<file path="src/rtl/multimode_counter_pkg.sv">
// Shared constants for the multimode counter: mode encodings and direction values.
package multimode_counter_pkg;

   // Mode select encodings on the M input
   localparam logic [1:0] MODE_HOLD = 2'b00;
   localparam logic [1:0] MODE_UP   = 2'b01;
   localparam logic [1:0] MODE_DOWN = 2'b10;
   localparam logic [1:0] MODE_PP   = 2'b11;

   // Direction flag values reported on dir
   localparam logic DIR_UP   = 1'b1;
   localparam logic DIR_DOWN = 1'b0;

endpackage

</file>
<file path="src/rtl/multimode_counter_bin2gray.sv">
// Purely combinational binary to reflected-Gray converter.
module bin2gray #(
   parameter int WIDTH = 4
) (
   input  logic [WIDTH-1:0] bin,
   output logic [WIDTH-1:0] gray
);

   // Each Gray bit is the XOR of the binary bit and its upper neighbour
   always_comb begin
      gray = bin ^ (bin >> 1'b1);
   end

endmodule

</file>
<file path="src/rtl/multimode_counter.sv">
// WIDTH-bit modulo-MOD counter with hold/up/down/ping-pong modes, synchronous
// load with clamping, optional saturation, terminal-count pulse and Gray copy.
module multimode_counter
   import multimode_counter_pkg::*;
#(
   parameter int WIDTH    = 4,
   parameter int MOD      = 16,
   parameter bit SATURATE = 1'b0
) (
   input  logic             clock,
   input  logic             reset,
   input  logic             en,
   input  logic [1:0]       M,
   input  logic             load,
   input  logic [WIDTH-1:0] load_val,
   output logic [WIDTH-1:0] count,
   output logic [WIDTH-1:0] gray,
   output logic             tc,
   output logic             dir
);

   // Boundaries in counter width; MOD <= 2**WIDTH keeps these exact
   localparam logic [WIDTH-1:0] MAX_VAL  = WIDTH'(MOD - 1);
   localparam logic [WIDTH-1:0] ZERO_VAL = {WIDTH{1'b0}};
   localparam logic [WIDTH-1:0] ONE_VAL  = WIDTH'(1);

   logic [WIDTH-1:0] count_r;
   logic             dir_r;
   logic             tc_r;

   logic [WIDTH-1:0] count_s;
   logic             dir_s;
   logic             tc_s;
   logic             at_max_s;
   logic             at_min_s;

   // Next-state: load beats enable, enable gates the mode-specific step
   always_comb begin
      count_s  = count_r;
      dir_s    = dir_r;
      tc_s     = 1'b0;
      at_max_s = (count_r == MAX_VAL);
      at_min_s = (count_r == ZERO_VAL);
      if (load) begin
         if (load_val > MAX_VAL) begin
            count_s = MAX_VAL;
         end else begin
            count_s = load_val;
         end
      end else if (en) begin
         case (M)
            MODE_HOLD: begin
               count_s = count_r;
            end
            MODE_UP: begin
               dir_s = DIR_UP;
               if (at_max_s) begin
                  tc_s = 1'b1;
                  if (SATURATE) begin
                     count_s = MAX_VAL;
                  end else begin
                     count_s = ZERO_VAL;
                  end
               end else begin
                  count_s = count_r + ONE_VAL;
               end
            end
            MODE_DOWN: begin
               dir_s = DIR_DOWN;
               if (at_min_s) begin
                  tc_s = 1'b1;
                  if (SATURATE) begin
                     count_s = ZERO_VAL;
                  end else begin
                     count_s = MAX_VAL;
                  end
               end else begin
                  count_s = count_r - ONE_VAL;
               end
            end
            MODE_PP: begin
               // Bounce at either end: step back one and flip direction
               if (dir_r == DIR_UP) begin
                  if (at_max_s) begin
                     count_s = count_r - ONE_VAL;
                     dir_s   = DIR_DOWN;
                     tc_s    = 1'b1;
                  end else begin
                     count_s = count_r + ONE_VAL;
                  end
               end else begin
                  if (at_min_s) begin
                     count_s = ONE_VAL;
                     dir_s   = DIR_UP;
                     tc_s    = 1'b1;
                  end else begin
                     count_s = count_r - ONE_VAL;
                  end
               end
            end
            default: begin
               count_s = count_r;
            end
         endcase
      end else begin
         count_s = count_r;
      end
   end

   // State registers with synchronous active-low reset
   always_ff @(posedge clock) begin
      if (!reset) begin
         count_r <= ZERO_VAL;
         dir_r   <= DIR_UP;
         tc_r    <= 1'b0;
      end else begin
         count_r <= count_s;
         dir_r   <= dir_s;
         tc_r    <= tc_s;
      end
   end

   assign count = count_r;
   assign dir   = dir_r;
   assign tc    = tc_r;

   bin2gray #(
      .WIDTH (WIDTH)
   ) u_bin2gray (
      .bin  (count_r),
      .gray (gray)
   );

endmodule

</file>
<file path="config.mk">
export PLATFORM = ihp-sg13g2
export DESIGN_NAME = multimode_counter
export DESIGN_NICKNAME = d
export VERILOG_FILES = /design/src/rtl/multimode_counter_pkg.sv /design/src/rtl/multimode_counter_bin2gray.sv /design/src/rtl/multimode_counter.sv
export SDC_FILE = /design/constraint.sdc
export NUM_CORES = 1
export LEC_CHECK = 0
export ABC_AREA = 1
export BUFFER_PORTS_ARGS = -buffer_cell sg13g2_buf_2
export CORE_AREA = 20 20 83 86
export DETAILED_ROUTE_END_ITERATION = 16
export DIE_AREA = 0 0 103 106
export PLACE_DENSITY = 0.45
export SYNTH_ARGS = -nofsm -noshare
export SYNTH_HDL_FRONTEND = slang
export SYNTH_SLANG_ARGS = --single-unit
export TNS_END_PERCENT = 10
</file>
<file path="constraint.sdc">
create_clock -name clock -period 0.9 [get_ports clock]
set_input_delay 0.18 -clock clock [delete_from_list [all_inputs] [get_ports clock]]
set_output_delay 0.18 -clock clock [all_outputs]
set_load 0.02 [all_outputs]
</file>
## Word-level counts from Yosys, hierarchy flattened

Index checks and enable logic that the tools add are counted.

- Word-level logic and storage cells: 36
- Output and inout port bits: 10
- Bits in registers: 6

- Muxes and demuxes: 15
- Reduce and logical (&&, ||, !) cells: 7
- Equal/unequal tests: 5
- Add/subtract/negate cells: 2
- Bitwise gates (word level): 4

Operators by type and width:

| operator | count |
|---|---|
| 2-to-1 mux 4 bit | 7 |
| one-hot mux 4 bit (3 select lines) | 1 |
| one-hot mux 1 bit (3 select lines) | 2 |
| 2-to-1 mux 1 bit | 5 |
| adder 4 x 1 -> 4 bit (second input constant) | 1 |
| equality test 2 bit (second input constant) | 2 |
| equality test 4 bit (second input constant) | 1 |
| logical NOT 4 bit | 1 |
| subtractor 4 x 1 -> 4 bit (second input constant) | 1 |
| bitwise XOR 4 x 3 -> 4 bit | 1 |
| inverter 1 bit | 3 |
| AND reduction 3 bit | 1 |
| nonzero test 3 bit | 1 |
| OR reduction 3 bit | 1 |
| equality test 2 x 1 -> 1 bit (second input constant) | 1 |
| logical NOT 2 bit | 1 |
| != test 2 bit (second input constant) | 1 |
| AND reduction 2 bit | 1 |
| nonzero test 2 bit | 1 |

## Depth between registers and ports, before layout

Gate-level depths: netlist (run 1).

- Depth after elaboration: 6
- Gate-level depth with buffers: 9
- Mapped depth without buffers: 9

## Hierarchy

Synthesis (run 1) repeated with hierarchy kept, for this count alone.

- Cell total of the unflattened synthesis: 87
- Area, all modules: 994.3 µm²

By module, submodules not included:

| module | cells an instance | times used | seq. area each (µm²) | area each (µm²) |
|---|---|---|---|---|
| multimode_counter | 83 | 1 | 293.9 | 943.5 |
| bin2gray | 4 | 1 | 0.0 | 50.8 |

## Least setup slack after synthesis (run 1)

OpenSTA, ideal clock, no wires.

- Kind: flip-flop to flip-flop
- Start point: register count_r[0] (netlist: count[0])
- End point: register count_r[1] (netlist: count[1])
- Period minus slack after synthesis: 0.911 ns
- Required time: 0.779 ns
- Library setup time: 0.121 ns
- Cell stages (with the launch flop): 10
- Arrival: 0.790 ns
- Slack: -0.011 ns
- Cells stage by stage: dfrbpq_1 -> inv_2 -> nand2_2 -> nand2_2 -> inv_2 -> nor2_1 -> nor3_2 -> nand2_2 -> nand2_2 -> a21oi_2

- Word-level cells in the longest chain between the ends: 6
- Elaborated cells on any way between the ends: 12

Ends and longest elaborated chain:

| element | line | RTL |
|---|---|---|
| start: declaration | multimode_counter.sv:27 | `logic [WIDTH-1:0] count_r;` |
| start signal: assignment | multimode_counter.sv:117 | `count_r <= count_s;` |
| subtractor 4 x 1 -> 4 bit, or another cell as far along | multimode_counter.sv:78, multimode_counter.sv:85, multimode_counter.sv:97 |  |
| 2-to-1 mux 4 bit (on tied branches) | multimode_counter.sv:92, multimode_counter.sv:84 |  |
| 2-to-1 mux 4 bit | multimode_counter.sv:83 | `if (dir_r == DIR_UP) begin` |
| one-hot mux 4 bit (3 select lines) (*) | multimode_counter.sv:51 | `case (M)` |
| 2-to-1 mux 4 bit (*) | multimode_counter.sv:50 | `end else if (en) begin` |
| 2-to-1 mux 4 bit (*) | multimode_counter.sv:44 | `if (load) begin` |

Every way passes the cells marked *; elsewhere a longest branch is shown, timed or not. The select of a mux whose other input is x is not followed.
A chain may end at the register's enable or synchronous reset.

## Final worst setup path (run 1)

- Start point: register count_r[0] (netlist: count[0])
- End point: register tc_r (netlist: tc)

- Word-level cells in the longest chain between the ends: 4
- Elaborated cells on any way between the ends: 6

Ends and longest elaborated chain:

| element | line | RTL |
|---|---|---|
| equality test 4 bit / logical NOT 4 bit (equally long branches) | multimode_counter.sv:42, multimode_counter.sv:43 |  |
| 2-to-1 mux 1 bit (on tied branches) | -- |  |
| 2-to-1 mux 1 bit | multimode_counter.sv:83 |  |
| one-hot mux 1 bit (3 select lines) (*) | multimode_counter.sv:51 |  |
| end signal: assignment | multimode_counter.sv:119 | `tc_r <= tc_s;` |
| end: declaration | multimode_counter.sv:29 | `logic tc_r;` |

Every way passes the cells marked *; elsewhere a longest branch is shown, timed or not.

==> flow_summary.toml, run 1 <==
[outcome]
status = "finished clean"

[setup_path]
r2r_end = "tc"
path_common_cell = "nand3_1"
path_cells = "nor2_2 > nand3_1 > buf_1 > o21ai_1 > nand3_1 > a21oi_1"
ff2ff_setup_slack_ns = 0.0002
cp_slowest_cell = "dfrbpq_2"
reg2regPathDepth = 6
critPathKind = "flop to flop"
crit_required_ns = 0.93
arrival_ns = 0.93
worst-path-buf-inv = 1
path_max_fanout = 6
critPathMaxStageDelay_ns = 0.22
cpLargestDelayFamily = "simple AND/OR/NAND/NOR gates"
end_kind = "flop"
startpoint_type = "flop"
reg2reg_from = "count[0]"
critPathLaunch = "count[0]"

[grt]
track_usage = 0.0377
antenna_found_initial = 0
grt_first_pass_wirelength_um = 4520
grt_overflow = 0
grt_pass1_vias = 799
grt_start_max_net_pins = 8

[power_and_ir_drop]
p_leak_nw = 138
ir_worst_vdd_uv = 5420
power_density_nw_per_um2 = 518

[route]
ant_nets = 0
wirelength_um = 2760
vias_per_cell = 4.97
drtIter0Drc = 29
drc = 0
routedWlPerCell_um = 18.7
vias = 735
drt_first_pass_iters = 4

[clock_tree]
clk_pin_slew_ns = 0.04
cts_buffer_depth = 2
clock_sinks = 6
cts-buffers-inserted = 3
cts_tree = "built"
h-tree-depth = 1
root_buffer = "buf_2"
ctsHoldBuffers = 0
insertion_delay_ns = 0.15

[timing]
fin_crit_sh = 1.00
setup_viol = 0
rsz0062_at_grt = "true"
fin_skew_ns = 0.00713
fanout_violations = 0
worst-slew-pin-transition_ns = 0.171
finalHoldViolations = 0
slew_viol_final = 0
final.min_clock_period_ns = 0.900
fin_setup_tns_ns = 0
fmax_ghz = 1.11
relSlewSlack = 0.932

[layout]
n_antenna_cell = 0
final_layout_size_suffix_gt1_frac = 0.439
final_nets = 159
final_core_util = 0.427
stdcell_count = 148
fill_cells = 276
area_growth_pct = 40.9

[die]
fp-row-count = 16
coreArea_um2 = 3770
die_w_um = 103
start_util = 0.303
taps = 0
die-area_um2 = 10900
die-height_um = 106
num_io_pins = 20

[yosys]
yosysSeqAreaShare = 0.257
synth_cell_types = 22
syn_area_per_cell_um2 = 11.8
yosys_warnings = 1
syn_inst = 97
synth_area_um2 = 1140
yosysTopAreaCell = "dfrbpq_1"
synth.area.top_cells = "dfrbpq_1, nand2_2, nand2_1"
ys_seq_elements = 6
synth_top_area_share = 0.257

[placed_design]
dp_hpwl_um = 2360
port_buffers = 19
gp_congestion = 0.544
dp_cells = 139

[flow_run]
maxCapViolations = 0

[hold_path]
holdCritPathClass = "input port to flop"
hold_path_startpoint = "reset"
holdPathStages = 3
hold-path-endpoint = "tc"
-- report_power, final --
group / switching [mW] / internal, mW
clock: 0.0618 / 0.0779
combinational: 0.170 / 0.135
sequential: 0.0113 / 0.379
-- how the worst max path moves through the flow --
stage,end,slack [ns],depth (start not counted)
global route,tc,-0.08,6
CTS,gray[2],0.006,5
global placement,count[3],-0.03,7
finish,tc,0.0002,6
floorplan,count[2],0.01,8
detailed placement,count[1],-0.03,5
-- synthesized netlist by cell type, drive strengths merged --
cell / instances
a21oi: 11
a221oi: 1
a22oi: 2
and2: 2
buf: 2
dfrbpq: 6
inv: 16
nand2: 26
nand3: 7
nand3b: 1
nor2: 15
nor2b: 2
nor3: 1
nor4: 1
o21ai: 3
tiehi: 1
-- per-layer routing --
metal   vias to the layer above  share of wire  wire length (um)  track usage
Metal1                      408              -                 -            -
Metal4                        0          0.019                53            0
Metal3                        8           0.48              1310       0.0652
Metal2                      319           0.51              1400       0.0887
Metal5                        -              0                 0            0
-- cells by family (layout without fill, tap and decap cells) --
group           count (synthesis)  count (layout)  synth area share
compound gates                 17              17             0.166
flops                           6               6             0.257
simple gates                   55              55             0.455
buf+inv                        18              64             0.116
other cells                     1               6           0.00634
-- cells in the final DEF (no fill, tap or decap) --
cell type / count
a22oi_1: 2
dfrbpq_1: 4
inv_1: 10
buf_2: 22
a21oi_1: 6
tiehi: 6
o21ai_1: 3
nor2_2: 11
inv_4: 2
buf_8: 3
a21oi_2: 5
nor4_2: 1
nand2_1: 12
buf_1: 23
dfrbpq_2: 2
inv_2: 4
nand3_1: 7
nand3b_1: 1
nor2_1: 4
nor3_2: 1
nand2_2: 14
and2_1: 2
nor2b_1: 2
a221oi_1: 1
-- per-stage QoR --
step	instance area, um2	setup slack [ns]	total power [mW]	hold WS, ns
CTS	1560	0.00645	0.824	0.204
floorplan	1180	0.0148	0.558	0.266
global placement	1490	-0.0279	0.666	0.372
global route	1610	-0.0761	0.888	0.215
finish	1610	0.000179	0.835	0.207
detailed placement	1490	-0.0338	0.666	0.366
-- flip-flops by register name (all words and copies together), names as in the netlist --
name	cells
dir	1
count	4
tc	1
-- worst reg2reg max path, delay by kind of cell, from the launching register on --
family | cells | stage delay, ns
and+or+nand+nor | 3 | 0.35
DFF | 1 | 0.22
AOI/OAI and AO/OA | 2 | 0.12
buffers and inverters | 1 | 0.10
-- layout make-up --
class | instances | area, um2 | share of cell area
multi-input cells | 72 | 729 | 0.452
clock buffers | 4 | 34.5 | 0.0214
tie cells | 6 | 43.5 | 0.0270
inverters | 16 | 105 | 0.0652
repair buffers | 44 | 403 | 0.250
flip-flops and latches | 6 | 298 | 0.184
-- what timing repair did --
action / CTS / global route
resized for setup: 4 / 4
cloned: 0 / 0
setup endpoints to repair: 1 / 6
pin swaps: 0 / 6
setup buffers: 3 / 3
Note: power is estimated with default switching activity, not from simulation.
==> inputs of run 2 (changes only) <==
==> constraint.sdc (replaced) <==
create_clock -name clock -period 1.1 [get_ports clock]
set_input_delay 0.055 -clock clock [delete_from_list [all_inputs] [get_ports clock]]
set_output_delay 0.055 -clock clock [all_outputs]
set_load 0.02 [all_outputs]
==> run 2 against run 1 <==
Critical path depth is 2 higher. Critical path type unchanged. Cell area is 15% lower. Critical endpoint is now count[2]. Maximum frequency is 4.7% lower.
==> flow_summary.toml, run 2 (synthesis gave the netlist of run 1 again) <==
[outcome]
status = "finished clean"

[layout]
area_growth_pct = 19.2
final_cell_area_um2 = 1360
final_common_cell = "buf_2"
multi_input_area_um2 = 711
fill_cells = 272
regArea_um2 = 294
final_nets = 136
n_antenna_cell = 0
layout_common_cells = "buf_2, nand2_1, nand2_2"
largest_reg_flops = 4
final_core_util = 0.362
final_layout_size_suffix_gt1_frac = 0.444

[route]
wl_metal4_um = 3
routedWlPerCell_um = 20.2
vias = 635
wirelength_metal2_um = 1350
dr.max_layer_used = "Metal4"
drtIter0Drc = 50
drt_first_pass_iters = 5
wl_metal3_um = 1150
wirelength_um = 2510
ant_nets = 0
drc = 0
vias_per_cell = 5.12

[setup_path]
critPathKind = "flop to flop"
reg2regPathDepth = 8
end_kind = "flop"
worst-path-buf-inv = 0
cpLargestDelayFamily = "simple AND/OR/NAND/NOR gates"
crit_required_ns = 1.12
cp_slowest_cell = "dfrbpq_1"
r2r_end = "count[2]"
critPathMaxStageDelay_ns = 0.28
path_max_fanout = 7
startpoint_type = "flop"
path_cells = "nor2_2 > nand3_1 > nand2_1 > nor2_1 > nand2_2 > nand2_2 > nand2_2 > a21oi_2"
arrival_ns = 0.97
reg2reg_from = "count[0]"
path_common_cell = "nand2_2"
ff2ff_setup_slack_ns = 0.16

[grt]
grt_first_pass_wirelength_um = 3840
track_usage = 0.0322
grt_pass1_vias = 665
antenna_found_initial = 0
grt_overflow = 0
grt_start_max_net_pins = 9

[hold_path]
holdCritPathClass = "input port to flop"
hold_path_startpoint = "reset"
holdPathStages = 3
hold-path-endpoint = "tc"

[flow_run]
maxCapViolations = 0

[placed_design]
placement.cell_area_um2 = 1340
dp_hpwl_um = 2180
gp_congestion = 0.500
port_buffers = 19

[clock_tree]
cts_resized = 0
clock_sinks = 6
cts_buffer_depth = 2
cts_tree = "built"
cts-buffers-inserted = 3
insertion_delay_ns = 0.14
root_buffer = "buf_2"
ctsHoldBuffers = 0
h-tree-depth = 1
clk_pin_slew_ns = 0.04
cts_setup_buffers = 0

[die]
start_util = 0.303
taps = 0
fp-row-count = 16
die-height_um = 106
coreArea_um2 = 3770
die-area_um2 = 10900
num_io_pins = 20
die_w_um = 103

[timing]
rsz0062_at_grt = "false"
fanout_violations = 0
fin_skew_ns = 0.000546
finalHoldViolations = 0
slew_viol_final = 0
setup_viol = 0
fmax_ghz = 1.06
fin_crit_sh = 0.859
final.min_clock_period_ns = 0.945
relSlewSlack = 0.926
fin_setup_tns_ns = 0
worst-slew-pin-transition_ns = 0.186

[power_and_ir_drop]
power_density_nw_per_um2 = 449
ir_worst_vdd_uv = 4090
p_leak_nw = 151
-- run 2: changes by cell type in the layout (fill, tap and decap cells not counted), sizes merged --
| cell | change |
|---|---|
| buf | -24 |
-- run 2: worst max path at each step --
| stage | cells past startpoint | to | slack [ns] | start |
|---|---|---|---|---|
| global placement | 8 | count[2] | 0.13 | count[0] |
| finish | 8 | count[2] | 0.16 | count[0] |
| detailed placement | 8 | count[2] | 0.17 | count[0] |
| CTS | 8 | count[2] | 0.15 | count[0] |
| global route | 8 | count[2] | 0.07 | count[0] |
| floorplan | 9 | count[1] | 0.19 | count[0] |
-- run 2: cell type report --
class	instances	area share
sequential	6	0.215
timing repair buffer	21	0.137
inverter	16	0.0745
clock buffer	3	0.0199
tie	6	0.0319
multi-input combinational	72	0.521
-- run 2: per-layer routing --
metal   vias up  GRT usage
Metal5        -          0
Metal4        0          0
Metal1      362          -
Metal2      271     0.0809
Metal3        2     0.0520
-- run 2: through the flow --
step	total power, mW	setup slack [ns]	hold slack [ns]	cells
CTS	0.618	0.152	0.0837	124
global placement	0.520	0.128	0.241	121
floorplan	0.455	0.189	0.141	102
global route	0.642	0.0738	0.0910	124
detailed placement	0.517	0.167	0.238	121
finish	0.613	0.155	0.0864	124
-- run 2: worst reg2reg max path, stage by stage (launching register included) --
cell and delay (ns):
dfrbpq_1 0.28, nor2_2 0.10, nand3_1 0.07, nand2_1 0.08, nor2_1 0.09, nand2_2 0.06, nand2_2 0.04, nand2_2 0.04
a21oi_2 0.05
-- run 2: where the power goes --
part           internal [mW]  total, mW  switching [mW]
Sequential             0.309      0.326          0.0171
Combinational         0.0711      0.186           0.115
Clock                 0.0535      0.101          0.0469
==> inputs of run 3 (changes only) <==
==> constraint.sdc (replaced) <==
create_clock -name clock -period 1.1 [get_ports clock]
set_input_delay 0.055 -clock clock [delete_from_list [all_inputs] [get_ports clock]]
set_output_delay 0.055 -clock clock [all_outputs]
set_load 0.1 [all_outputs]
==> run 3 against run 2 <==
Non-clock buffer count stayed put. Cell count increased by 0.81%. Register-to-register slack barely moved. Maximum frequency fell by 0.32%. Die area did not move. Combinational power increased by 53%. Critical path depth is the same. Highest routed layer unchanged.
==> flow_summary.toml, run 3 (synthesis gave the netlist of run 1 again) <==
[layout]
final_nets = 136
layout_common_cells = "buf_2, nand2_1, nand2_2"
final_common_cell = "buf_2"
area_growth_pct = 20.4
largest_reg_flops = 4
n_antenna_cell = 0
final_layout_size_suffix_gt1_frac = 0.464
fill_cells = 274

[placed_design]
post-place-ws_ns = 0.160
gp_congestion = 0.528
port_buffers = 19
dp_hpwl_um = 2200

[timing]
finalHoldViolations = 0
slew_viol_final = 0
setup_viol = 0
fmax_ghz = 1.06
fin_crit_sh = 0.861
setup_slack_ns = 0.152
fanout_violations = 0
relSlewSlack = 0.913
fin_skew_ns = 0.00781
hold_ws_ns = 0.0891
rsz0062_at_grt = "false"
final.min_clock_period_ns = 0.948
worst-slew-pin-transition_ns = 0.217

[power_and_ir_drop]
power_frac_clock = 0.158
seq_power_share = 0.450
p_int_mw = 0.447
ir_worst_vdd_uv = 6840
power_frac_comb = 0.392
finalPower_mw = 0.726
sw_frac_of_total = 0.385
switching_power_mw = 0.279
p_leak_nw = 151
power_density_nw_per_um2 = 527

[route]
drt_first_pass_iters = 4
ant_nets = 0
routedWlPerCell_um = 20.3
vias = 631
wirelength_um = 2530
drc = 0
drtIter0Drc = 47
vias_per_cell = 5.05

[clock_tree]
cts_tree = "built"
cts-buffers-inserted = 3
h-tree-depth = 1
clock_sinks = 6
ctsHoldBuffers = 0
root_buffer = "buf_2"
insertion_delay_ns = 0.14
cts_resized = 0
cts_buffer_depth = 2
cts_setup_buffers = 0
clk_pin_slew_ns = 0.05

[setup_path]
critPathKind = "flop to flop"
startpoint_type = "flop"
arrival_ns = 0.97
path_max_fanout = 8
ff2ff_setup_slack_ns = 0.15
end_kind = "flop"
crit_required_ns = 1.12

[die]
num_io_pins = 20
start_util = 0.303
taps = 0
fp-row-count = 16
die-height_um = 106
die-area_um2 = 10900
coreArea_um2 = 3770
die_w_um = 103

[grt]
grt_overflow = 0
antenna_found_initial = 0
grt_start_max_net_pins = 9
track_usage = 0.0348
grt_first_pass_wirelength_um = 4130
grt_pass1_vias = 686

[outcome]
status = "finished clean"

[hold_path]
holdCritPathClass = "input port to flop"

[flow_run]
maxCapViolations = 0
-- run 3: per-stage QoR --
stage / TNS (ns) / instance area, um2 / utilization / std cells
after floorplan: -0.240 / 1190 / - / 102
after global placement: 0 / 1340 / 0.356 / 121
after detailed placement: 0 / 1340 / 0.356 / 121
after CTS: 0 / 1380 / 0.365 / 125
after global routing: 0 / 1380 / 0.365 / 125
final: 0 / 1380 / 0.365 / 125
-- run 3: power groups by stage --
stage / clock network (mW) / logic, mW / registers, mW
floorplan: 0 / 0.175 / 0.379
global placement: 0 / 0.290 / 0.330
detailed placement: 0 / 0.286 / 0.330
CTS: 0.118 / 0.288 / 0.327
global route: 0.131 / 0.308 / 0.328
finish: 0.115 / 0.285 / 0.327
-- run 3: critical path, stage by stage (launching register included) --
cell and delay, ns:
dfrbpq_1 0.29, inv_2 0.08, nand2_1 0.06, nand3_1 0.10, a21oi_1 0.09, nor2_1 0.05, nand2_2 0.04, nand2_2 0.05
a21oi_2 0.06
-- run 3: layout make-up --
class	instances	area, um2	share of cell area
clock buffer	4	34.5	0.0250
tie	6	43.5	0.0316
sequential	6	298	0.216
inverter	16	102	0.0737
timing repair buffer	21	187	0.136
multi-input combinational	72	715	0.518
-- run 3: path summary, 6_finish.rpt --
check,startpoint,end,depth (start not counted)
worst max-delay path,count[2],count[2],8
worst min-delay path,reset,tc,3
worst max register to register,count[2],count[2],8
worst min register to register,count[0],count[0],2
-- run 3: metal layers --
layer,global-route usage,vias to the layer above,wire length [um]
Metal5,0,-,0
Metal4,0,0,28
Metal3,0.0546,7,1150
Metal2,0.0897,261,1350
Metal1,-,363,-
